This run uses the ASAP7 PDK with modified .lib files. The gates' delay, capacitance and power values were changed, so the results differ from those of the original ASAP7. The other PDK files (.lef, .gds, wire RC) are unchanged.

`src/rtl/bus_pkg.sv`:
```
// Shared types for the bus fabric: the transaction-sequencing FSM state.
package bus_pkg;

  typedef enum logic [1:0] {
    IDLE    = 2'd0,
    ISSUE   = 2'd1,
    WAIT_RD = 2'd2
  } bus_state_t;

endpackage

```
`src/rtl/bus_rr_arbiter.sv`:
```
// Round-robin selector: picks the first set request at or after the pointer,
// wrapping around, and returns it as a one-hot grant vector.
module bus_rr_arbiter
  import bus_pkg::*;
#(
  parameter int N     = 2,
  parameter int PTR_W = (N > 1) ? $clog2(N) : 1
) (
  input  logic [N-1:0]     req,
  input  logic [PTR_W-1:0] ptr,
  output logic [N-1:0]     gnt
);

  logic found;

  // Scan candidates in pointer order; the first requester found wins.
  always_comb begin
    gnt   = '0;
    found = 1'b0;
    for (int k = 0; k < N; k++) begin
      for (int i = 0; i < N; i++) begin
        if (!found && req[i] && (i == (int'(ptr) + k) % N)) begin
          gnt[i] = 1'b1;
          found  = 1'b1;
        end
      end
    end
  end

endmodule

```
`src/rtl/bus_fabric.sv`:
```
// Shared-bus fabric: round-robin arbitration between masters, address-decoded
// single-outstanding access to slaves, read-response routing with timeout.
module bus_fabric
  import bus_pkg::*;
#(
  parameter int ADDR_WIDTH    = 8,
  parameter int DATA_WIDTH    = 8,
  parameter int NO_OF_MASTERS = 2,
  parameter int NO_OF_SLAVES  = 4,
  parameter int TIMEOUT       = 16
) (
  input  logic                                 clk,
  input  logic                                 rst,
  input  logic [NO_OF_MASTERS-1:0]             m_req,
  input  logic [NO_OF_MASTERS-1:0]             m_wr,
  input  logic [NO_OF_MASTERS*ADDR_WIDTH-1:0]  m_addr,
  input  logic [NO_OF_MASTERS*DATA_WIDTH-1:0]  m_wdata,
  output logic [NO_OF_MASTERS-1:0]             m_gnt,
  output logic [NO_OF_MASTERS-1:0]             m_rvalid,
  output logic [NO_OF_MASTERS-1:0]             m_err,
  output logic [DATA_WIDTH-1:0]                m_rdata,
  output logic [NO_OF_SLAVES-1:0]              s_en,
  output logic                                 s_rd,
  output logic                                 s_wr,
  output logic [ADDR_WIDTH-1:0]                s_addr,
  output logic [DATA_WIDTH-1:0]                s_wdata,
  input  logic [NO_OF_SLAVES*DATA_WIDTH-1:0]   s_rdata,
  input  logic [NO_OF_SLAVES-1:0]              s_rvalid
);

  localparam int MW    = (NO_OF_MASTERS > 1) ? $clog2(NO_OF_MASTERS) : 1;
  localparam int SEL_W = (NO_OF_SLAVES > 1) ? $clog2(NO_OF_SLAVES) : 1;
  localparam int CNT_W = 8;

  logic [ADDR_WIDTH-1:0] m_addr_arr  [NO_OF_MASTERS];
  logic [DATA_WIDTH-1:0] m_wdata_arr [NO_OF_MASTERS];
  logic [DATA_WIDTH-1:0] s_rdata_arr [NO_OF_SLAVES];

  for (genvar gi = 0; gi < NO_OF_MASTERS; gi++) begin : g_master_unpack
    assign m_addr_arr[gi]  = m_addr[gi*ADDR_WIDTH +: ADDR_WIDTH];
    assign m_wdata_arr[gi] = m_wdata[gi*DATA_WIDTH +: DATA_WIDTH];
  end
  for (genvar gi = 0; gi < NO_OF_SLAVES; gi++) begin : g_slave_unpack
    assign s_rdata_arr[gi] = s_rdata[gi*DATA_WIDTH +: DATA_WIDTH];
  end

  bus_state_t state_reg, state_next;
  logic [MW-1:0]            ptr_reg, ptr_next;
  logic [CNT_W-1:0]         cnt_reg, cnt_next;
  logic [NO_OF_MASTERS-1:0] win_reg;
  logic                     wr_reg, dec_err_reg;
  logic [SEL_W-1:0]         sel_reg;
  logic                     capture;

  logic [NO_OF_MASTERS-1:0] arb_gnt;
  logic [MW-1:0]            arb_idx;
  logic [ADDR_WIDTH-1:0]    req_addr;
  logic [DATA_WIDTH-1:0]    req_wdata;
  logic                     req_wr;
  logic [SEL_W-1:0]         req_sel;
  logic                     req_dec_err;
  logic                     sel_rvalid;
  logic [DATA_WIDTH-1:0]    sel_rdata;

  logic [NO_OF_MASTERS-1:0] m_gnt_reg, m_gnt_next, m_rvalid_reg, m_rvalid_next;
  logic [NO_OF_MASTERS-1:0] m_err_reg, m_err_next;
  logic [DATA_WIDTH-1:0]    m_rdata_reg, m_rdata_next, s_wdata_reg, s_wdata_next;
  logic [NO_OF_SLAVES-1:0]  s_en_reg, s_en_next;
  logic                     s_rd_reg, s_rd_next, s_wr_reg, s_wr_next;
  logic [ADDR_WIDTH-1:0]    s_addr_reg, s_addr_next;

  bus_rr_arbiter #(.N(NO_OF_MASTERS), .PTR_W(MW)) u_arb (
    .req (m_req),
    .ptr (ptr_reg),
    .gnt (arb_gnt)
  );

  // Pull the winning master's index and request fields out of the flat buses.
  always_comb begin
    arb_idx   = '0;
    req_addr  = '0;
    req_wdata = '0;
    req_wr    = 1'b0;
    for (int i = 0; i < NO_OF_MASTERS; i++) begin
      if (arb_gnt[i]) begin
        arb_idx   = MW'(i);
        req_addr  = m_addr_arr[i];
        req_wdata = m_wdata_arr[i];
        req_wr    = m_wr[i];
      end
    end
  end

  assign req_sel     = req_addr[ADDR_WIDTH-1 -: SEL_W];
  assign req_dec_err = (int'(req_sel) >= NO_OF_SLAVES);

  // Only the addressed slave's response is visible to the FSM.
  always_comb begin
    sel_rvalid = 1'b0;
    sel_rdata  = '0;
    for (int i = 0; i < NO_OF_SLAVES; i++) begin
      if (sel_reg == SEL_W'(i)) begin
        sel_rvalid = s_rvalid[i];
        sel_rdata  = s_rdata_arr[i];
      end
    end
  end

  // Next-state and next-output logic; every output defaults to its idle value.
  always_comb begin
    state_next    = state_reg;
    ptr_next      = ptr_reg;
    cnt_next      = cnt_reg;
    capture       = 1'b0;
    m_gnt_next    = '0;
    m_rvalid_next = '0;
    m_err_next    = '0;
    m_rdata_next  = '0;
    s_en_next     = '0;
    s_rd_next     = 1'b0;
    s_wr_next     = 1'b0;
    s_addr_next   = '0;
    s_wdata_next  = '0;
    case (state_reg)
      IDLE: begin
        if (|m_req) begin
          capture    = 1'b1;
          state_next = ISSUE;
          ptr_next   = (arb_idx == MW'(NO_OF_MASTERS - 1)) ? '0 : arb_idx + MW'(1);
          m_gnt_next = arb_gnt;
          if (req_dec_err) begin
            m_err_next = arb_gnt;
          end else begin
            for (int i = 0; i < NO_OF_SLAVES; i++) begin
              s_en_next[i] = (req_sel == SEL_W'(i));
            end
            s_rd_next    = ~req_wr;
            s_wr_next    = req_wr;
            s_addr_next  = req_addr;
            s_wdata_next = req_wdata;
          end
        end
      end
      ISSUE: begin
        if (dec_err_reg || wr_reg) begin
          state_next = IDLE;
        end else begin
          state_next = WAIT_RD;
          cnt_next   = '0;
        end
      end
      WAIT_RD: begin
        if (sel_rvalid) begin
          state_next    = IDLE;
          m_rvalid_next = win_reg;
          m_rdata_next  = sel_rdata;
        end else if (cnt_reg == CNT_W'(TIMEOUT - 1)) begin
          state_next    = IDLE;
          m_rvalid_next = win_reg;
          m_err_next    = win_reg;
        end else begin
          cnt_next = cnt_reg + CNT_W'(1);
        end
      end
      default: state_next = IDLE;
    endcase
  end

  // FSM, pointer and timeout counter registers.
  always_ff @(posedge clk) begin
    if (rst) begin
      state_reg <= IDLE;
      ptr_reg   <= '0;
      cnt_reg   <= '0;
    end else begin
      state_reg <= state_next;
      ptr_reg   <= ptr_next;
      cnt_reg   <= cnt_next;
    end
  end

  // Hold the winner's identity and decode result for the rest of the transaction.
  always_ff @(posedge clk) begin
    if (rst) begin
      win_reg     <= '0;
      wr_reg      <= 1'b0;
      sel_reg     <= '0;
      dec_err_reg <= 1'b0;
    end else if (capture) begin
      win_reg     <= arb_gnt;
      wr_reg      <= req_wr;
      sel_reg     <= req_sel;
      dec_err_reg <= req_dec_err;
    end
  end

  // Registered outputs.
  always_ff @(posedge clk) begin
    if (rst) begin
      m_gnt_reg    <= '0;
      m_rvalid_reg <= '0;
      m_err_reg    <= '0;
      m_rdata_reg  <= '0;
      s_en_reg     <= '0;
      s_rd_reg     <= 1'b0;
      s_wr_reg     <= 1'b0;
      s_addr_reg   <= '0;
      s_wdata_reg  <= '0;
    end else begin
      m_gnt_reg    <= m_gnt_next;
      m_rvalid_reg <= m_rvalid_next;
      m_err_reg    <= m_err_next;
      m_rdata_reg  <= m_rdata_next;
      s_en_reg     <= s_en_next;
      s_rd_reg     <= s_rd_next;
      s_wr_reg     <= s_wr_next;
      s_addr_reg   <= s_addr_next;
      s_wdata_reg  <= s_wdata_next;
    end
  end

  assign m_gnt    = m_gnt_reg;
  assign m_rvalid = m_rvalid_reg;
  assign m_err    = m_err_reg;
  assign m_rdata  = m_rdata_reg;
  assign s_en     = s_en_reg;
  assign s_rd     = s_rd_reg;
  assign s_wr     = s_wr_reg;
  assign s_addr   = s_addr_reg;
  assign s_wdata  = s_wdata_reg;

endmodule

```
`config.mk`:
```
export PLATFORM = asap7
export DESIGN_NAME = bus_fabric
export DESIGN_NICKNAME = d
export VERILOG_FILES = /design/src/rtl/bus_pkg.sv /design/src/rtl/bus_rr_arbiter.sv /design/src/rtl/bus_fabric.sv
export SDC_FILE = /design/constraint.sdc
export NUM_CORES = 1
export LEC_CHECK = 0
export BC_NLDM_LIB_FILES = /design/modified/asap7sc7p5t_AO_RVT_FF_nldm_211120.lib /design/modified/asap7sc7p5t_INVBUF_RVT_FF_nldm_220122.lib /design/modified/asap7sc7p5t_OA_RVT_FF_nldm_211120.lib /design/modified/asap7sc7p5t_SIMPLE_RVT_FF_nldm_211120.lib /design/modified/asap7sc7p5t_SEQ_RVT_FF_nldm_220123.lib
export BUFFER_PORTS_ARGS = -buffer_cell BUFx2_ASAP7_75t_R
export CAP_MARGIN = 10
export CORE_UTILIZATION = 45
export CORNER = BC
export CTS_CLUSTER_DIAMETER = 5
export DETAILED_ROUTE_END_ITERATION = 8
export PLACE_DENSITY = 0.76
export SLEW_MARGIN = 20
export SYNTH_ARGS = -nofsm -noshare
export SYNTH_HDL_FRONTEND = slang
export SYNTH_SLANG_ARGS = --single-unit
```
`constraint.sdc`:
```
# times in ps, capacitances in fF
create_clock -name clk -period 340 [get_ports clk]
set_input_delay 34 -clock clk [delete_from_list [all_inputs] [get_ports clk]]
set_output_delay 34 -clock clk [all_outputs]
set_load 2 [all_outputs]
```
`asap7_excerpts/config.mk`:
```
# From asap7/config.mk (excerpt)
# The design's config.mk overrides what is set with ?=.
export DONT_USE_CELLS          = *x1p*_ASAP7* *xp*_ASAP7*
export DONT_USE_CELLS          += SDF* ICG*
export IO_PLACER_H             ?= M4
export IO_PLACER_V             ?= M5
export PLACE_DENSITY ?= 0.60
export MIN_ROUTING_LAYER       ?= M2
export MIN_CLK_ROUTING_LAYER   ?= M4
export MAX_ROUTING_LAYER       ?= M7
```
`asap7_excerpts/tech.lef`:
```
# From asap7/lef/asap7_tech_1x_201209.lef (excerpt)
LAYER M2
  TYPE ROUTING ;
  DIRECTION HORIZONTAL ;
  WIDTH 0.018 ;
  PITCH 0.045 0.036 ;
END M2
LAYER M3
  TYPE ROUTING ;
  DIRECTION VERTICAL ;
  PITCH 0.036 ;
  WIDTH 0.018 ;
END M3
LAYER M4
  TYPE ROUTING ;
  DIRECTION HORIZONTAL ;
  PITCH 0.048 ;
  WIDTH 0.024 ;
END M4
LAYER M5
  TYPE ROUTING ;
  DIRECTION VERTICAL ;
  PITCH 0.048 ;
  WIDTH 0.024 ;
END M5
LAYER M6
  TYPE ROUTING ;
  DIRECTION HORIZONTAL ;
  PITCH 0.064 ;
  WIDTH 0.032 ;
END M6
LAYER M7
  TYPE ROUTING ;
  DIRECTION VERTICAL ;
  PITCH 0.064 ;
  WIDTH 0.032 ;
  TYPE ROUTING ;
  DIRECTION VERTICAL ;
END M7
# From asap7/lef/asap7sc7p5t_28_R_1x_220121a.lef (excerpt)
SITE asap7sc7p5t
  CLASS CORE ;
  SIZE 0.054 BY 0.270 ;
END asap7sc7p5t
```
`asap7_excerpts/setRC.tcl`:
```
# From asap7/setRC.tcl (excerpt)
# kohm/um and fF/um, for estimates until the routed wires are extracted.
set_layer_rc -layer M2 -resistance 4.62311E-02 -capacitance 1.84542E-01
set_layer_rc -layer M3 -resistance 3.63251E-02 -capacitance 1.53955E-01
set_layer_rc -layer M4 -resistance 2.03083E-02 -capacitance 1.89434E-01
set_layer_rc -layer M5 -resistance 1.93005E-02 -capacitance 1.71593E-01
set_layer_rc -layer M6 -resistance 1.18619E-02 -capacitance 1.76146E-01
set_layer_rc -layer M7 -resistance 1.25311E-02 -capacitance 1.47030E-01
set_wire_rc -signal -resistance 3.23151E-02 -capacitance 1.73323E-01
set_wire_rc -clock -resistance 5.13971E-02 -capacitance 1.44549E-01
```
`asap7_excerpts/modified/cells.lib`:
```
/* modified .lib (not the original values) */
/* An excerpt, not the whole library; the values are the modified ones that the flow read. Cells:
   for some kinds of gate, the type with the most instances after synthesis (run 1). Some cells of
   the worst setup path after synthesis (run 1) are included. Some of that path's arcs have their
   delay table, with only the index points near the path's slews and loads. Of an arc's conditions,
   only those that set its delay on the path are kept. Further tables are examples, with their first
   few index points only. Units and nominal conditions, the same in each file, are given once.
   Everything else is left out. */
/* /design/modified/asap7sc7p5t_AO_RVT_FF_nldm_211120.lib (modified) */
library (asap7sc7p5t_AO_RVT_FF_nldm_211120) {
  delay_model : table_lookup;
  capacitive_load_unit (1,ff);
  leakage_power_unit : "1pW";
  time_unit : "1ps";
  voltage_unit : "1V";
  nom_voltage : 0.77;
  lu_table_template (delay_template_7x7_x1) {
    variable_1 : input_net_transition;
    variable_2 : total_output_net_capacitance;
  }
  cell (AO21x1_ASAP7_75t_R) {
    area : 0.08748;
    leakage_power () {
      value : 68.0725;
    }
    pin (Y) {
      direction : output;
      function : "(A1 * A2) + (B)";
      max_capacitance : 46.08;
    }
    pin (A1) {
      direction : input;
      capacitance : 0.917612;
    }
    pin (A2) {
      direction : input;
      capacitance : 0.938576;
    }
    pin (B) {
      direction : input;
      capacitance : 0.939005;
    }
  }
  cell (AO221x2_ASAP7_75t_R) {
    area : 0.16038;
    pin (Y) {
      direction : output;
      function : "(A1 * A2) + (B1 * B2) + (C)";
      max_capacitance : 92.16;
      timing () {
        related_pin : "C";
        timing_sense : positive_unate;
        timing_type : combinational;
        when : "(A1 * !A2 * B1 * !B2)";
        cell_fall (delay_template_7x7_x1) {
          index_1 ("5, 10, 20");
          index_2 ("1.44, 2.88");
          values ( \
            "20.2291, 22.5611", \
            "21.1236, 23.4537", \
            "22.9064, 25.237" \
          );
        }
      }
    }
    pin (A1) {
      direction : input;
      capacitance : 0.775437;
    }
    pin (A2) {
      direction : input;
      capacitance : 0.724355;
    }
    pin (B1) {
      direction : input;
      capacitance : 0.844531;
    }
    pin (B2) {
      direction : input;
      capacitance : 0.794954;
    }
    pin (C) {
      direction : input;
      capacitance : 0.790317;
    }
  }
}
/* /design/modified/asap7sc7p5t_INVBUF_RVT_FF_nldm_220122.lib (modified) */
library (asap7sc7p5t_INVBUF_RVT_FF_nldm_211120) {
  lu_table_template (delay_template_7x7_x1) {
    variable_1 : input_net_transition;
    variable_2 : total_output_net_capacitance;
  }
  power_lut_template (power_template_7x7_x1) {
    variable_1 : input_transition_time;
    variable_2 : total_output_net_capacitance;
  }
  cell (BUFx2_ASAP7_75t_R) {
    area : 0.0729;
    leakage_power () {
      value : 82.6297;
    }
    pin (Y) {
      direction : output;
      function : "A";
      max_capacitance : 92.16;
    }
    pin (A) {
      direction : input;
      capacitance : 0.859793;
    }
  }
  cell (BUFx6f_ASAP7_75t_R) {
    area : 0.1458;
    pin (Y) {
      direction : output;
      function : "A";
      max_capacitance : 184.32;
      timing () {
        related_pin : "A";
        timing_sense : positive_unate;
        timing_type : combinational;
        cell_fall (delay_template_7x7_x1) {
          index_1 ("10, 20, 40");
          index_2 ("5.76, 11.52");
          values ( \
            "13.7854, 16.3254", \
            "16.6379, 19.1314", \
            "20.7828, 23.3919" \
          );
        }
      }
    }
    pin (A) {
      direction : input;
      capacitance : 1.98641;
    }
  }
  cell (INVx1_ASAP7_75t_R) {
    area : 0.04374;
    leakage_power () {
      value : 37.8348;
    }
    pin (Y) {
      direction : output;
      function : "!A";
      max_capacitance : 46.08;
      timing () {
        related_pin : "A";
        timing_sense : negative_unate;
        timing_type : combinational;
        cell_rise (delay_template_7x7_x1) {
          index_1 ("5, 10");
          index_2 ("0.72, 1.44, 2.88");
          values ( \
            "5.97175, 8.24243, 12.6888", \
            "7.67116, 10.176, 14.6023" \
          );
        }
      }
      internal_power () {
        related_pin : "A";
        rise_power (power_template_7x7_x1) {
          index_1 ("5, 10, 20");
          index_2 ("0.72, 1.44");
          values ( \
            "0.121769, 0.125411", \
            "0.117243, 0.119434", \
            "0.118824, 0.11968" \
          );
        }
      }
    }
    pin (A) {
      direction : input;
      capacitance : 0.875156;
    }
  }
}
/* /design/modified/asap7sc7p5t_OA_RVT_FF_nldm_211120.lib (modified) */
library (asap7sc7p5t_OA_RVT_FF_nldm_211120) {
  lu_table_template (delay_template_7x7_x1) {
    variable_1 : input_net_transition;
    variable_2 : total_output_net_capacitance;
  }
  cell (OA211x2_ASAP7_75t_R) {
    area : 0.11664;
    leakage_power () {
      value : 148.325;
    }
    pin (Y) {
      direction : output;
      function : "(A1 * B * C) + (A2 * B * C)";
      max_capacitance : 92.16;
      timing () {
        related_pin : "B";
        timing_sense : positive_unate;
        timing_type : combinational;
        when : "(A1 * A2 * C)";
        cell_fall (delay_template_7x7_x1) {
          index_1 ("20, 40");
          index_2 ("1.44, 2.88, 5.76");
          values ( \
            "37.8528, 41.4524, 47.1841", \
            "46.5529, 50.1121, 55.837" \
          );
        }
      }
    }
    pin (A1) {
      direction : input;
      capacitance : 0.524931;
    }
    pin (A2) {
      direction : input;
      capacitance : 0.553306;
    }
    pin (B) {
      direction : input;
      capacitance : 0.423906;
    }
    pin (C) {
      direction : input;
      capacitance : 0.433843;
    }
  }
}
/* /design/modified/asap7sc7p5t_SIMPLE_RVT_FF_nldm_211120.lib (modified) */
library (asap7sc7p5t_SIMPLE_RVT_FF_nldm_250407) {
  lu_table_template (delay_template_7x7) {
    variable_1 : input_net_transition;
    variable_2 : total_output_net_capacitance;
  }
  power_lut_template (power_template_7x7) {
    variable_1 : input_transition_time;
    variable_2 : total_output_net_capacitance;
  }
  cell (AND2x2_ASAP7_75t_R) {
    area : 0.08748;
    cell_leakage_power : 74.0255;
    leakage_power () {
      value : 74.0255;
    }
    pin (Y) {
      direction : output;
      function : "(A * B)";
      max_capacitance : 92.16;
      internal_power () {
        related_pin : "B";
        rise_power (power_template_7x7) {
          index_1 ("5, 10, 20");
          index_2 ("1.44, 2.88, 5.76");
          values ( \
            "0.820013, 0.847396, 0.873753", \
            "0.807614, 0.831549, 0.860573", \
            "0.792009, 0.806814, 0.837902" \
          );
        }
      }
    }
    pin (A) {
      direction : input;
      capacitance : 0.752151;
    }
    pin (B) {
      direction : input;
      capacitance : 0.767425;
    }
  }
  cell (AND3x1_ASAP7_75t_R) {
    area : 0.08748;
    pin (Y) {
      direction : output;
      function : "(A * B * C)";
      max_capacitance : 46.08;
      timing () {
        related_pin : "C";
        timing_sense : positive_unate;
        timing_type : combinational;
        cell_fall (delay_template_7x7) {
          index_1 ("5, 10");
          index_2 ("0.72, 1.44");
          values ( \
            "11.8784, 13.9101", \
            "13.6268, 15.6558" \
          );
        }
      }
    }
    pin (A) {
      direction : input;
      capacitance : 0.868918;
    }
    pin (B) {
      direction : input;
      capacitance : 0.814555;
    }
    pin (C) {
      direction : input;
      capacitance : 0.858405;
    }
  }
  cell (NAND2x1_ASAP7_75t_R) {
    area : 0.08748;
    cell_leakage_power : 70.1019;
    leakage_power () {
      value : 70.1019;
    }
    pin (Y) {
      direction : output;
      function : "(!A) + (!B)";
      max_capacitance : 46.08;
      timing () {
        related_pin : "A";
        timing_sense : negative_unate;
        timing_type : combinational;
        cell_rise (delay_template_7x7) {
          index_1 ("5, 10");
          index_2 ("0.72, 1.44, 2.88");
          values ( \
            "7.28964, 9.17177, 12.8303", \
            "8.83034, 10.7237, 14.4072" \
          );
        }
      }
    }
    pin (A) {
      direction : input;
      capacitance : 1.52136;
    }
    pin (B) {
      direction : input;
      capacitance : 1.52358;
    }
  }
  cell (NOR2x1_ASAP7_75t_R) {
    area : 0.08748;
    cell_leakage_power : 29.8174;
    leakage_power () {
      value : 29.8174;
    }
    pin (Y) {
      direction : output;
      function : "(!A * !B)";
      max_capacitance : 46.08;
      timing () {
        related_pin : "A";
        timing_sense : negative_unate;
        timing_type : combinational;
        cell_rise (delay_template_7x7) {
          index_1 ("5, 10, 20");
          index_2 ("0.72, 1.44, 2.88");
          values ( \
            "9.06105, 11.5838, 16.518", \
            "10.6886, 13.2919, 18.2507", \
            "12.7854, 15.8892, 21.3993" \
          );
        }
      }
    }
    pin (A) {
      direction : input;
      capacitance : 1.3618;
    }
    pin (B) {
      direction : input;
      capacitance : 1.38024;
    }
  }
  cell (OR2x2_ASAP7_75t_R) {
    area : 0.08748;
    cell_leakage_power : 75.8273;
    leakage_power () {
      value : 75.8273;
    }
    pin (Y) {
      direction : output;
      function : "(A) + (B)";
      max_capacitance : 92.16;
    }
    pin (A) {
      direction : input;
      capacitance : 0.671719;
    }
    pin (B) {
      direction : input;
      capacitance : 0.669289;
    }
  }
  cell (OR5x2_ASAP7_75t_R) {
    area : 0.13122;
    pin (Y) {
      direction : output;
      function : "(A) + (B) + (C) + (D) + (E)";
      max_capacitance : 92.16;
      timing () {
        related_pin : "E";
        timing_sense : positive_unate;
        timing_type : combinational;
        cell_fall (delay_template_7x7) {
          index_1 ("20, 40, 80");
          index_2 ("1.44, 2.88, 5.76");
          values ( \
            "59.9603, 65.1886, 73.5478", \
            "63.5408, 68.7572, 77.1188", \
            "68.541, 73.8807, 82.3726" \
          );
        }
      }
    }
    pin (A) {
      direction : input;
      capacitance : 0.663698;
    }
    pin (B) {
      direction : input;
      capacitance : 0.611375;
    }
    pin (C) {
      direction : input;
      capacitance : 0.609048;
    }
    pin (D) {
      direction : input;
      capacitance : 0.608903;
    }
    pin (E) {
      direction : input;
      capacitance : 0.658012;
    }
  }
}
/* /design/modified/asap7sc7p5t_SEQ_RVT_FF_nldm_220123.lib (modified) */
library (asap7sc7p5t_SEQ_RVT_FF_nldm_220123) {
  lu_table_template (delay_template_7x7) {
    variable_1 : input_net_transition;
    variable_2 : total_output_net_capacitance;
  }
  power_lut_template (passive_power_template_7x1) {
    variable_1 : input_transition_time;
  }
  cell (DFFHQNx1_ASAP7_75t_R) {
    area : 0.2916;
    leakage_power () {
      value : 212.484;
    }
    pin (QN) {
      direction : output;
      function : "IQN";
      max_capacitance : 46.08;
      timing () {
        related_pin : "CLK";
        timing_sense : non_unate;
        timing_type : rising_edge;
        cell_fall (delay_template_7x7) {
          index_1 ("5, 10, 20");
          index_2 ("2.88, 5.76");
          values ( \
            "56.9447, 69.0829", \
            "59.0402, 71.177", \
            "62.7527, 74.8935" \
          );
        }
      }
    }
    pin (CLK) {
      direction : input;
      capacitance : 0.788235;
      internal_power () {
        when : "(!D * !QN)";
        fall_power (passive_power_template_7x1) {
          index_1 ("5, 10");
          values ( \
            "1.05841, 1.04987" \
          );
        }
      }
    }
    pin (D) {
      direction : input;
      capacitance : 0.938238;
    }
    ff (IQN,IQNN) {
      clocked_on : "CLK";
      next_state : "!D";
    }
  }
}
```
# results with the modified .lib
**Word level (Yosys, flattened, before mapping)**

Index checks and enable logic that the tools add are counted.
Widths: inputs -> output; s select.

- Add/sub/neg operators: 3
- Mux-type cells: 35
- Bitwise operators: 6
- Reductions and logical operators: 24
- Equal/unequal tests: 15

Operator list:

| operator | number |
|---|---|
| $mux 8 | 11 |
| $logic_not 32->1 | 2 |
| $mux 1 | 16 |
| $pmux 8 s2 | 1 |
| $mux 2 | 6 |
| $eq 2x2->1 const B | 5 |
| $reduce_or 3->1 | 3 |
| $add 8x1->8 const B | 1 |
| $eq 8x4->1 const B | 1 |
| $ne 2x2->1 const B | 4 |
| $logic_and 1x1->1 | 7 |
| $eq 2x1->1 const B | 3 |
| $logic_not 2->1 | 3 |
| $pmux 2 s3 | 1 |
| $not 1->1 | 5 |
| $reduce_and 2->1 | 2 |
| $reduce_and 4->1 | 1 |
| $reduce_or 2->1 | 2 |
| $logic_not 1->1 | 3 |
| $ne 3x3->1 const B | 1 |
| $add 1x1->1 const B | 2 |
| $eq 2x2->1 const A | 1 |
| $reduce_bool 2->1 | 1 |
| $and 1x1->1 const A | 1 |

- Logic and storage cells: 98
- Bits of input ports: 74
- Register bits: 52
- Output and inout port bits: 36

**Depth between registers and ports, before layout**

Gate-level depths: netlist (run 1).

- Depth in word-level cells: 18
- Gate-level depth with buffers: 6
- Gate-level depth less buffers: 5

**By module**

Synthesis (run 1) repeated with hierarchy kept, for this count alone.

- Cell total of the unflattened synthesis: 271
- Area total of the unflattened synthesis: 33.592 um^2

Modules (own cells, without submodules):

| module | sequential area each (um^2) | instances | cells an instance | area an instance (um^2) |
|---|---|---|---|---|
| bus_fabric | 15.163 | 1 | 268 | 33.315 |
| bus_rr_arbiter | 0.000 | 1 | 3 | 0.277 |

**Worst setup path before layout (run 1)**

No wires, ideal clock.

- Path kind: reg2reg
- Start point: register cnt_reg[0]
- End point: register cnt_reg[1]
- Buffers on the path: 1
- Period minus slack after synthesis: 298.4 ps
- Arrival time: 286.9 ps
- Required time: 328.4 ps
- Stages on the path, launching flop included: 7
- Setup time: 11.6 ps
- Slack: 41.6 ps
- Cell sequence: DFFHQNx1 -> OR4x2 -> OR5x2 -> OA211x2 -> BUFx6f -> AND3x1 -> AO221x2

- Longest elaborated chain between the ends: 4
- Elaborated cells on any way between the ends: 7
- Those cells by class: add/sub (1); eq/ne (2); mux (3); reduce/logical (1)

RTL lines:

| item | line | source |
|---|---|---|
| start: declaration | bus_fabric.sv:49 | `logic [CNT_W-1:0] cnt_reg, cnt_next;` |
| start signal: assignment | bus_fabric.sv:178 | `cnt_reg <= cnt_next;` |
| $add 8x1->8 | bus_fabric.sv:162 | `cnt_next = cnt_reg + CNT_W'(1);` |
| $mux 8 | bus_fabric.sv:157 | `end else if (cnt_reg == CNT_W'(TIMEOUT - 1)) begin` |
| $mux 8 | bus_fabric.sv:153 | `if (sel_rvalid) begin` |
| $pmux 8 s2 | bus_fabric.sv:124 | `case (state_reg)` |

Several ways; a longest one is shown, not always the timed one. The select of a mux whose other input is x is not followed.
A chain may end at the register's enable or synchronous reset.

**Worst setup path in the final report (run 1)**

- Start point: register cnt_reg[1]
- End point: register cnt_reg[2]

The elaborated chain is that of the path after synthesis.

**The excerpt's cells in the synthesized netlist (run 1)**

Cells by type:

| cell type | number | total area (um^2) |
|---|---|---|
| INVx1 | 59 | 2.581 |
| DFFHQNx1 | 52 | 15.163 |
| AND2x2 | 27 | 2.362 |
| AO21x1 | 25 | 2.187 |
| AND3x1 | 14 | 1.225 |
| OA211x2 | 12 | 1.400 |
| NOR2x1 | 12 | 1.050 |
| OR2x2 | 10 | 0.875 |
| BUFx2 | 8 | 0.583 |
| NAND2x1 | 2 | 0.175 |
| AO221x2 | 1 | 0.160 |
| BUFx6f | 1 | 0.146 |
| OR5x2 | 1 | 0.131 |
| types not in the excerpt (11) | 37 | 4.447 |
| total | 261 | 32.484 |

**Worst setup path after synthesis (run 1), arc by arc**

No wires, ideal clock.

- Path kind: reg2reg
- Clock arrival at the launching flip-flop: 0.0 ps

Arc by arc:

| cell type | pins | edges | input transition (ps) | load (fF) | arc delay (ps) | arrival at the output (ps) |
|---|---|---|---|---|---|---|
| DFFHQNx1 | CLK -> QN | rise -> fall | 0.0 | 5.09 | 64.2 | 64.2 |
| OR4x2 | A -> Y | fall -> fall | 48.1 | 3.53 | 63.4 | 127.6 |
| OR5x2 | E -> Y | fall -> fall | 26.4 | 3.33 | 67.6 | 195.2 |
| OA211x2 | B -> Y | fall -> fall | 28.1 | 1.98 | 42.7 | 237.9 |
| BUFx6f | A -> Y | fall -> fall | 15.8 | 6.55 | 15.8 | 253.7 |
| AND3x1 | C -> Y | fall -> fall | 8.4 | 0.79 | 13.3 | 267.0 |
| AO221x2 | C -> Y | fall -> fall | 7.7 | 0.94 | 19.9 | 286.9 |

- Arrival time: 286.9 ps
- Required time: 328.4 ps
- Slack: 41.6 ps

# results with the modified .lib
==> impl_metrics.env, run 1 <==
export IMPL_die_x_microns=10.5
export IMPL_grt_pass1_wl_microns=1270
export IMPL_worstPathRequired_ps=374
export IMPL_first_pass_iters=4
export IMPL_synth_simple_area_share=0.201
export IMPL_fp_row_count=31
export IMPL_synth_main_ff_cell="DFFHQNx1"
export IMPL_globalplace_congestion=0.526
export IMPL_cts_tree="built"
export IMPL_async_flop_share=0
export IMPL_fin_tns_setup_ps=0
export IMPL_place_ws_ps=36.2
export IMPL_wl_microns=800
export IMPL_cp_top_family="simple AND/OR/NAND/NOR gates"
export IMPL_drc_errors=0
export IMPL_drt_iter0_drc=66
export IMPL_synth_area_sq_um=32.5
export IMPL_worst_path_max_fanout=8
export IMPL_worst_slack_ps=33.5
export IMPL_routedWlPerCell_microns=1.62
export IMPL_grt_ovfl_total=0
export IMPL_worst_path_max_delay_cell="DFFHQNx1"
export IMPL_num_io_pins=110
export IMPL_fin_crit_ps=306
export IMPL_slew_viol_final=0
export IMPL_cts_num_sinks=52
export IMPL_hpwlAfterDp_microns=528
export IMPL_synth_comb_area_leader="compound AO/OA/AOI/OAI gates"
export IMPL_status="completed"
export IMPL_io_buffers=109
export IMPL_synth_xor_area_frac=0
export IMPL_postPlaceCellArea_sq_um=41.8
export IMPL_synth_fp_nets=335
export IMPL_synth_compound_area_frac=0.231
export IMPL_maxCapViolations=0
export IMPL_grt_pass1_vias=2912
export IMPL_hold_class="in -> reg"
export IMPL_vdd_drop_max_v=0.00299
export IMPL_nets=506
export IMPL_end_kind="flip-flop"
export IMPL_clk_latency_ps=49
export IMPL_die_h_microns=10.5
export IMPL_cts_root_buf="BUFx2"
export IMPL_htree_num_levels=2
export IMPL_fin_util=0.667
export IMPL_skew_ps=7.51
export IMPL_n_fill_cell=336
export IMPL_layout_drive_gt1_share=0.545
export IMPL_worst_path_buf_inv=0
export IMPL_initial_core_util=0.461
export IMPL_core_sq_um=70.5
export IMPL_cellPowerDensity_mw_per_mm2=13300
export IMPL_area_delta_synth_final_pct=44.9
export IMPL_synth_fa_ha_area_frac=0
export IMPL_clock_path_buffers=2
export IMPL_diodes=0
export IMPL_p_leak_nw=30.8
export IMPL_yosysSeqAreaShare=0.467
export IMPL_grt_max_degree=22
export IMPL_finalSetupViolCount=0
export IMPL_syn_inst=261
export IMPL_ys_seq_elements=52
export IMPL_syn_area_per_cell_sq_um=0.124
export IMPL_crit_type="reg -> reg"
export IMPL_crit_arrival_ps=340
export IMPL_cpPeakStageDelay_ps=78
export IMPL_post_route_period_util=0.901
export IMPL_ant_nets=0
export IMPL_fmax_mhz=3260
export IMPL_path_cells="OR4x2, OR5x2, OA21x2, AOI211x1, AO32x1"
export IMPL_ys_types=24
export IMPL_avgViaCountPerCell=5.90
export IMPL_hold_viol_final=0
export IMPL_max_slew_margin=0.601
export IMPL_yosysWarnings=1
export IMPL_design_die_area_sq_um=110
export IMPL_numCtsBuffers=5
export IMPL_vias=2919
export IMPL_rsz0062_at_grt="no"
export IMPL_tightest_slew_ps=128
export IMPL_track_usage=0.0905
export IMPL_final_area_sq_um=47.1
export IMPL_path_clk_slew_ps=47
export IMPL_startpoint_type="flip-flop"
==> power by group <==
part           switching, mW  internal (mW)
logic                 0.0610         0.0651
registers            0.00925          0.359
clock network          0.110         0.0239
total                  0.180          0.448
==> layout make-up <==
type | count | area [sq um] | area share
flip-flops and latches | 52 | 15.2 | 0.322
clock inverters | 2 | 0.408 | 0.00867
inverters | 59 | 2.58 | 0.0548
well taps | 62 | 1.81 | 0.0384
clock buffers | 6 | 0.437 | 0.00929
repair buffers | 173 | 12.7 | 0.269
multi-input cells | 141 | 14.0 | 0.298
==> stage by stage <==
step,cells,power [mW],hold WS [ps]
2_1_floorplan,261,0.457,31.7
3_3_place_gp,426,0.487,42.6
3_5_place_dp,426,0.488,42.7
4_1_cts,495,0.626,2.60
5_1_grt,495,0.641,1.90
6_report,495,0.628,1.64
==> worst paths after layout <==
check	from	endpoint	slack, ps	cells past startpoint
worst max register to register	cnt_reg[1]	cnt_reg[2]	34	5
worst min register to register	win_reg[1]	m_rvalid[1]	51	1
worst max-delay path	cnt_reg[1]	cnt_reg[2]	34	5
worst min-delay path	m_wr[1]	s_wr	2	3
==> cell usage after synthesis, types with 3 or more instances <==
cell type   n  area [sq um]
AND2x2     27          2.36
BUFx2       8         0.583
NOR2x1     12          1.05
OA211x2    12          1.40
INVx1      59          2.58
OR3x1       3         0.262
AO221x1     5         0.729
OR2x2      10         0.875
AND3x1     14          1.22
DFFHQNx1   52          15.2
AO21x1     25          2.19
OA21x2      3         0.306
AO32x1     16          1.87
==> worst register-to-register path, stage by stage, from the launching register on <==
cell and delay, ps:
DFFHQNx1 78, OR4x2 66, OR5x2 69, OA21x2 29, AOI211x1 30, AO32x1 23
==> what timing repair did <==
action,CTS,global route
setup buffers,0,0
hold buffers,61,0
gates resized for setup,0,0
endpoints found under the hold margin,17,0
==> kinds of logic (layout without fill, tap and decap cells) <==
logic type / after synthesis / after routing
and+or+nand+nor: 73 / 73
DFF: 52 / 52
buffers and inverters: 68 / 240
AOI/OAI and AO/OA: 68 / 68
==> cell usage in the layout, fill, tap and decap left out <==
| cell type | netlist | layout |
|---|---|---|
| OR4x2 | 1 | 1 |
| AOI22x1 | 2 | 2 |
| AO221x1 | 5 | 5 |
| OA211x2 | 12 | 12 |
| AO221x2 | 1 | 1 |
| AO21x1 | 25 | 25 |
| CKINVDCx5p33 | 0 | 1 |
| INVx4 | 0 | 1 |
| OR3x1 | 3 | 3 |
| INVx1 | 59 | 59 |
| AOI211x1 | 1 | 1 |
| OR2x2 | 10 | 10 |
| OA21x2 | 3 | 3 |
| AO32x1 | 16 | 16 |
| OR5x2 | 1 | 1 |
| DFFHQNx1 | 52 | 52 |
| NAND2x1 | 2 | 2 |
| NOR2x1 | 12 | 12 |
| AO22x1 | 2 | 2 |
| AND4x1 | 2 | 2 |
| AND3x1 | 14 | 14 |
| AND2x2 | 27 | 27 |
| BUFx3 | 0 | 3 |
| OR5x1 | 1 | 1 |
| AOI21x1 | 1 | 1 |
| BUFx2 | 8 | 176 |
==> routing by layer <==
metal	track usage	wire, microns	vias up
M7	0	0	-
M6	0	0	0
M5	0.0428	57	2
M4	0.0422	94	64
M3	0.192	401	213
M2	0.164	247	1426
M1	-	-	1214
Power figures use the tool's default switching activity.
==> run 2, diff against run 1 <==
--- a/config.mk
+++ b/config.mk
@@ -19 +19,2 @@
 export SYNTH_SLANG_ARGS = --single-unit
+export TNS_END_PERCENT = 50
==> constraint.sdc (replaced) <==
# times in ps, capacitances in fF
create_clock -name clk -period 340 [get_ports clk]
set_input_delay 51 -clock clk [delete_from_list [all_inputs] [get_ports clk]]
set_output_delay 51 -clock clk [all_outputs]
set_load 2 [all_outputs]
# results with the modified .lib
==> impl_metrics.env, run 2 (synthesized netlist as in run 1, its figures left out) <==
export IMPL_status="completed"
export IMPL_vdd_drop_max_v=0.00285
export IMPL_skew_ps=6.15
export IMPL_routed_wl_m4_microns=102
export IMPL_ant_nets=0
export IMPL_die_h_microns=10.5
export IMPL_worstPathRequired_ps=375
export IMPL_drt_iter0_drc=41
export IMPL_design_die_area_sq_um=110
export IMPL_nets=446
export IMPL_reg2reg_depth=5
export IMPL_cts_root_buf="BUFx2"
export IMPL_num_io_pins=110
export IMPL_maxCapViolations=0
export IMPL_drc_errors=0
export IMPL_rsz0062_at_grt="no"
export IMPL_crit_type="reg -> reg"
export IMPL_worst_path_max_delay_cell="DFFHQNx1"
export IMPL_diodes=0
export IMPL_clk_latency_ps=47
export IMPL_vias=2598
export IMPL_worstSetupPathDepth=5
export IMPL_grt_pass1_vias=2495
export IMPL_dpl_cell_count=426
export IMPL_cp_top_family="simple AND/OR/NAND/NOR gates"
export IMPL_finalNonFillerCells=435
export IMPL_core_sq_um=70.5
export IMPL_hpwlAfterDp_microns=528
export IMPL_startpoint_type="flip-flop"
export IMPL_io_buffers=109
export IMPL_path_cells="OR4x2, OR5x2, OA21x2, AOI211x1, AO221x2"
export IMPL_fp_row_count=31
export IMPL_worst_hold_slack_ps=2.37
export IMPL_end_kind="flip-flop"
export IMPL_mostFrequentLayoutCells="BUFx2 (116), INVx1 (59), DFFHQNx1 (52)"
export IMPL_clock_path_buffers=2
export IMPL_layout_drive_gt1_share=0.472
export IMPL_worst_path_max_fanout=8
export IMPL_min_path_cells=2
export IMPL_avgViaCountPerCell=5.97
export IMPL_cpPeakStageDelay_ps=76
export IMPL_hold_viol_final=0
export IMPL_worst_path_buf_inv=0
export IMPL_cellPowerDensity_mw_per_mm2=14300
export IMPL_globalplace_congestion=0.526
export IMPL_layout_commonest_cell="BUFx2"
export IMPL_p_leak_nw=28.1
export IMPL_grt_pass1_wl_microns=1060
export IMPL_initial_core_util=0.461
export IMPL_die_x_microns=10.5
export IMPL_first_pass_iters=4
export IMPL_finalSetupViolCount=0
export IMPL_routedWlPerCell_microns=1.49
export IMPL_grt_ovfl_total=0
export IMPL_slew_viol_final=0
export IMPL_grt_max_degree=22
export IMPL_area_delta_synth_final_pct=31.4
export IMPL_fmax_mhz=3260
export IMPL_numCtsBuffers=5
export IMPL_cts_num_sinks=52
export IMPL_total_power_mw=0.609
export IMPL_track_usage=0.0736
export IMPL_fin_tns_setup_ps=0
export IMPL_tightest_slew_ps=127
export IMPL_wl_microns=650
export IMPL_cts_tree="built"
export IMPL_hold_class="in -> reg"
export IMPL_ctsResizeCount=0
export IMPL_fin_util=0.605
export IMPL_htree_num_levels=2
export IMPL_cts_setup_buffers=0
export IMPL_path_clk_slew_ps=46
export IMPL_wl_m3_microns=283
export IMPL_fin_crit_ps=306
export IMPL_max_slew_margin=0.602
export IMPL_post_route_period_util=0.901
export IMPL_crit_arrival_ps=341
export IMPL_wl_m2_microns=206
run 2: cell count changes in the layout (fill, tap and decap cells not counted):
cell | before | now
BUFx2 | 176 | 116
run 2: report_power, final:
part / internal (mW) / switching (mW) / total (mW)
clock network: 0.0239 / 0.109 / 0.133
registers: 0.359 / 0.00899 / 0.368
logic: 0.0549 / 0.0535 / 0.108
total: 0.438 / 0.172 / 0.609
run 2: final timing paths:
| path | from | end | slack [ps] |
|---|---|---|---|
| min | m_addr[10] | s_addr[2] | 2 |
| max reg2reg | cnt_reg[2] | cnt_reg[1] | 34 |
| min reg2reg | win_reg[1] | m_rvalid[1] | 51 |
| max | cnt_reg[2] | cnt_reg[1] | 34 |
run 2: what timing repair did:
action	4_1_cts	5_1_grt
hold endpoints to repair	0	1
endpoints found under the setup margin	0	0
hold buffers	0	1
run 2: layout make-up:
type	instances	area [sq um]
clock inverters	2	0.408
flip-flops and latches	52	15.2
repair buffers	113	8.28
well taps	62	1.81
inverters	59	2.58
fillers	364	27.8
clock buffers	6	0.437
multi-input cells	141	14.0
run 2: per-layer routing:
metal | vias up | GRT usage | share of wire
M1 | 1094 | - | -
M2 | 1257 | 0.131 | 0.32
M3 | 175 | 0.138 | 0.44
M4 | 72 | 0.0540 | 0.16
M5 | 0 | 0.0417 | 0.088
M6 | 0 | 0 | 0
M7 | - | 0 | 0
run 2: through the flow:
| step | worst slack (ps) | area [sq um] |
|---|---|---|
| floorplan | 41.6 | 32.5 |
| global placement | 38.8 | 41.8 |
| detailed placement | 36.2 | 41.8 |
| CTS | 35.0 | 42.6 |
| global route | 27.5 | 42.7 |
| finish | 33.5 | 42.7 |
==> run 3, diff against run 2 <==
PLACE_DENSITY = 0.84   (was 0.76)
# results with the modified .lib
==> impl_metrics.env, run 3 (synthesized netlist as in run 1, its figures left out) <==
export IMPL_status="completed"
export IMPL_fin_tns_setup_ps=0
export IMPL_cts_hold_buffers=0
export IMPL_worst_path_max_fanout=8
export IMPL_end_kind="flip-flop"
export IMPL_grt_max_degree=22
export IMPL_grt_pass1_wl_microns=1060
export IMPL_seqCellArea_sq_um=15.2
export IMPL_hold_viol_final=0
export IMPL_min_path_cells=2
export IMPL_first_pass_iters=4
export IMPL_avgViaCountPerCell=5.87
export IMPL_wl_microns=680
export IMPL_cts_tree="built"
export IMPL_cts_root_buf="BUFx2"
export IMPL_startpoint_type="flip-flop"
export IMPL_cpPeakStageDelay_ps=77
export IMPL_p_leak_nw=29.0
export IMPL_design_die_area_sq_um=110
export IMPL_fin_crit_ps=305
export IMPL_crit_type="reg -> reg"
export IMPL_fp_row_count=31
export IMPL_die_x_microns=10.5
export IMPL_routedWlPerCell_microns=1.52
export IMPL_diodes=0
export IMPL_vias=2618
export IMPL_finalNonFillerCells=446
export IMPL_hpwlAfterDp_microns=536
export IMPL_reg2reg_depth=5
export IMPL_max_slew_margin=0.601
export IMPL_initial_core_util=0.461
export IMPL_path_clk_slew_ps=48
export IMPL_num_io_pins=110
export IMPL_timing_rr_start="cnt_reg[1]"
export IMPL_ctsResizeCount=0
export IMPL_track_usage=0.0741
export IMPL_core_sq_um=70.5
export IMPL_dpl_cell_count=426
export IMPL_slew_viol_final=0
export IMPL_worst_hold_slack_ps=2.34
export IMPL_reg2reg_slack_ps=35
export IMPL_worst_path_max_delay_cell="DFFHQNx1"
export IMPL_worstPathRequired_ps=374
export IMPL_crit_arrival_ps=340
export IMPL_layout_commonest_cell="BUFx2"
export IMPL_drt_iter0_drc=32
export IMPL_rsz0062_at_grt="no"
export IMPL_tightest_slew_ps=128
export IMPL_cts_num_sinks=52
export IMPL_drc_errors=0
export IMPL_multi_input_area_sq_um=14.0
export IMPL_fmax_mhz=3280
export IMPL_postPlaceCellArea_sq_um=41.8
export IMPL_die_h_microns=10.5
export IMPL_layout_drive_gt1_share=0.487
export IMPL_clock_path_buffers=2
export IMPL_final_area_sq_um=43.9
export IMPL_cts_setup_buffers=0
export IMPL_r2r_end="cnt_reg[2]"
export IMPL_finalSetupViolCount=0
export IMPL_worstHoldStart="m_addr[3]"
export IMPL_io_buffers=109
export IMPL_cellPowerDensity_mw_per_mm2=14700
export IMPL_htree_num_levels=2
export IMPL_globalplace_congestion=0.505
export IMPL_clk_latency_ps=49
export IMPL_grt_pass1_vias=2578
export IMPL_maxCapViolations=0
export IMPL_vdd_drop_max_v=0.00439
export IMPL_hold_end="s_addr[3]"
export IMPL_nets=457
export IMPL_skew_ps=6.58
export IMPL_area_delta_synth_final_pct=35.1
export IMPL_grt_ovfl_total=0
export IMPL_post_route_period_util=0.898
export IMPL_numCtsBuffers=5
export IMPL_hold_class="in -> reg"
export IMPL_mostFrequentLayoutCells="BUFx2 (126), INVx1 (59), DFFHQNx1 (52)"
export IMPL_ant_nets=0
export IMPL_path_cells="OR4x2, OR5x2, OA21x2, AOI211x1, AO32x1"
export IMPL_n_fill_cell=367
## run 3: per-layer routing
layer | global-route usage | vias to the layer above | routed length, microns
M7 | 0 | - | 0
M6 | 0 | 0 | 0
M5 | 0.0413 | 0 | 62
M4 | 0.0555 | 73 | 102
M3 | 0.147 | 181 | 321
M2 | 0.122 | 1248 | 194
M1 | - | 1116 | -
## run 3: worst max path at each step
| stage | from | end |
|---|---|---|
| 2_1_floorplan | cnt_reg[0] | cnt_reg[1] |
| 3_3_place_gp | cnt_reg[1] | cnt_reg[1] |
| 3_5_place_dp | cnt_reg[1] | cnt_reg[1] |
| 4_1_cts | cnt_reg[2] | cnt_reg[1] |
| 5_1_grt | cnt_reg[1] | cnt_reg[2] |
| 6_report | cnt_reg[1] | cnt_reg[2] |
## run 3: critical path, delay by kind of cell (launching register included)
family	cells	cell delay (ps)
AND/OR/NAND/NOR	2	134
flip-flops	1	77
AO/OA/AOI/OAI	3	79
## run 3: area by class of cell
cell class,count,area share
Clock buffer,6,0.0183
Multi-Input combinational cell,141,0.319
Tap cell,62,0.0412
Sequential cell,52,0.346
Clock inverter,2,0.00964
Inverter,59,0.0588
Timing Repair Buffer,124,0.207
## run 3: report_power, final
group	leakage (nW)	internal [mW]	switching (mW)	total, mW
Combinational	16.2	0.0565	0.0559	0.112
Sequential	12.0	0.359	0.00774	0.367
Clock	0.831	0.0531	0.114	0.167
Total	29.0	0.469	0.177	0.646
## run 3: per-stage QoR
stage          setup WS [ps]  total power, mW  utilization
3_5_place_dp            35.3            0.488        0.592
3_3_place_gp            38.0            0.487        0.592
2_1_floorplan           41.6            0.457            -
5_1_grt                 28.0            0.660        0.622
4_1_cts                 35.7            0.645        0.610
6_report                34.7            0.646        0.622
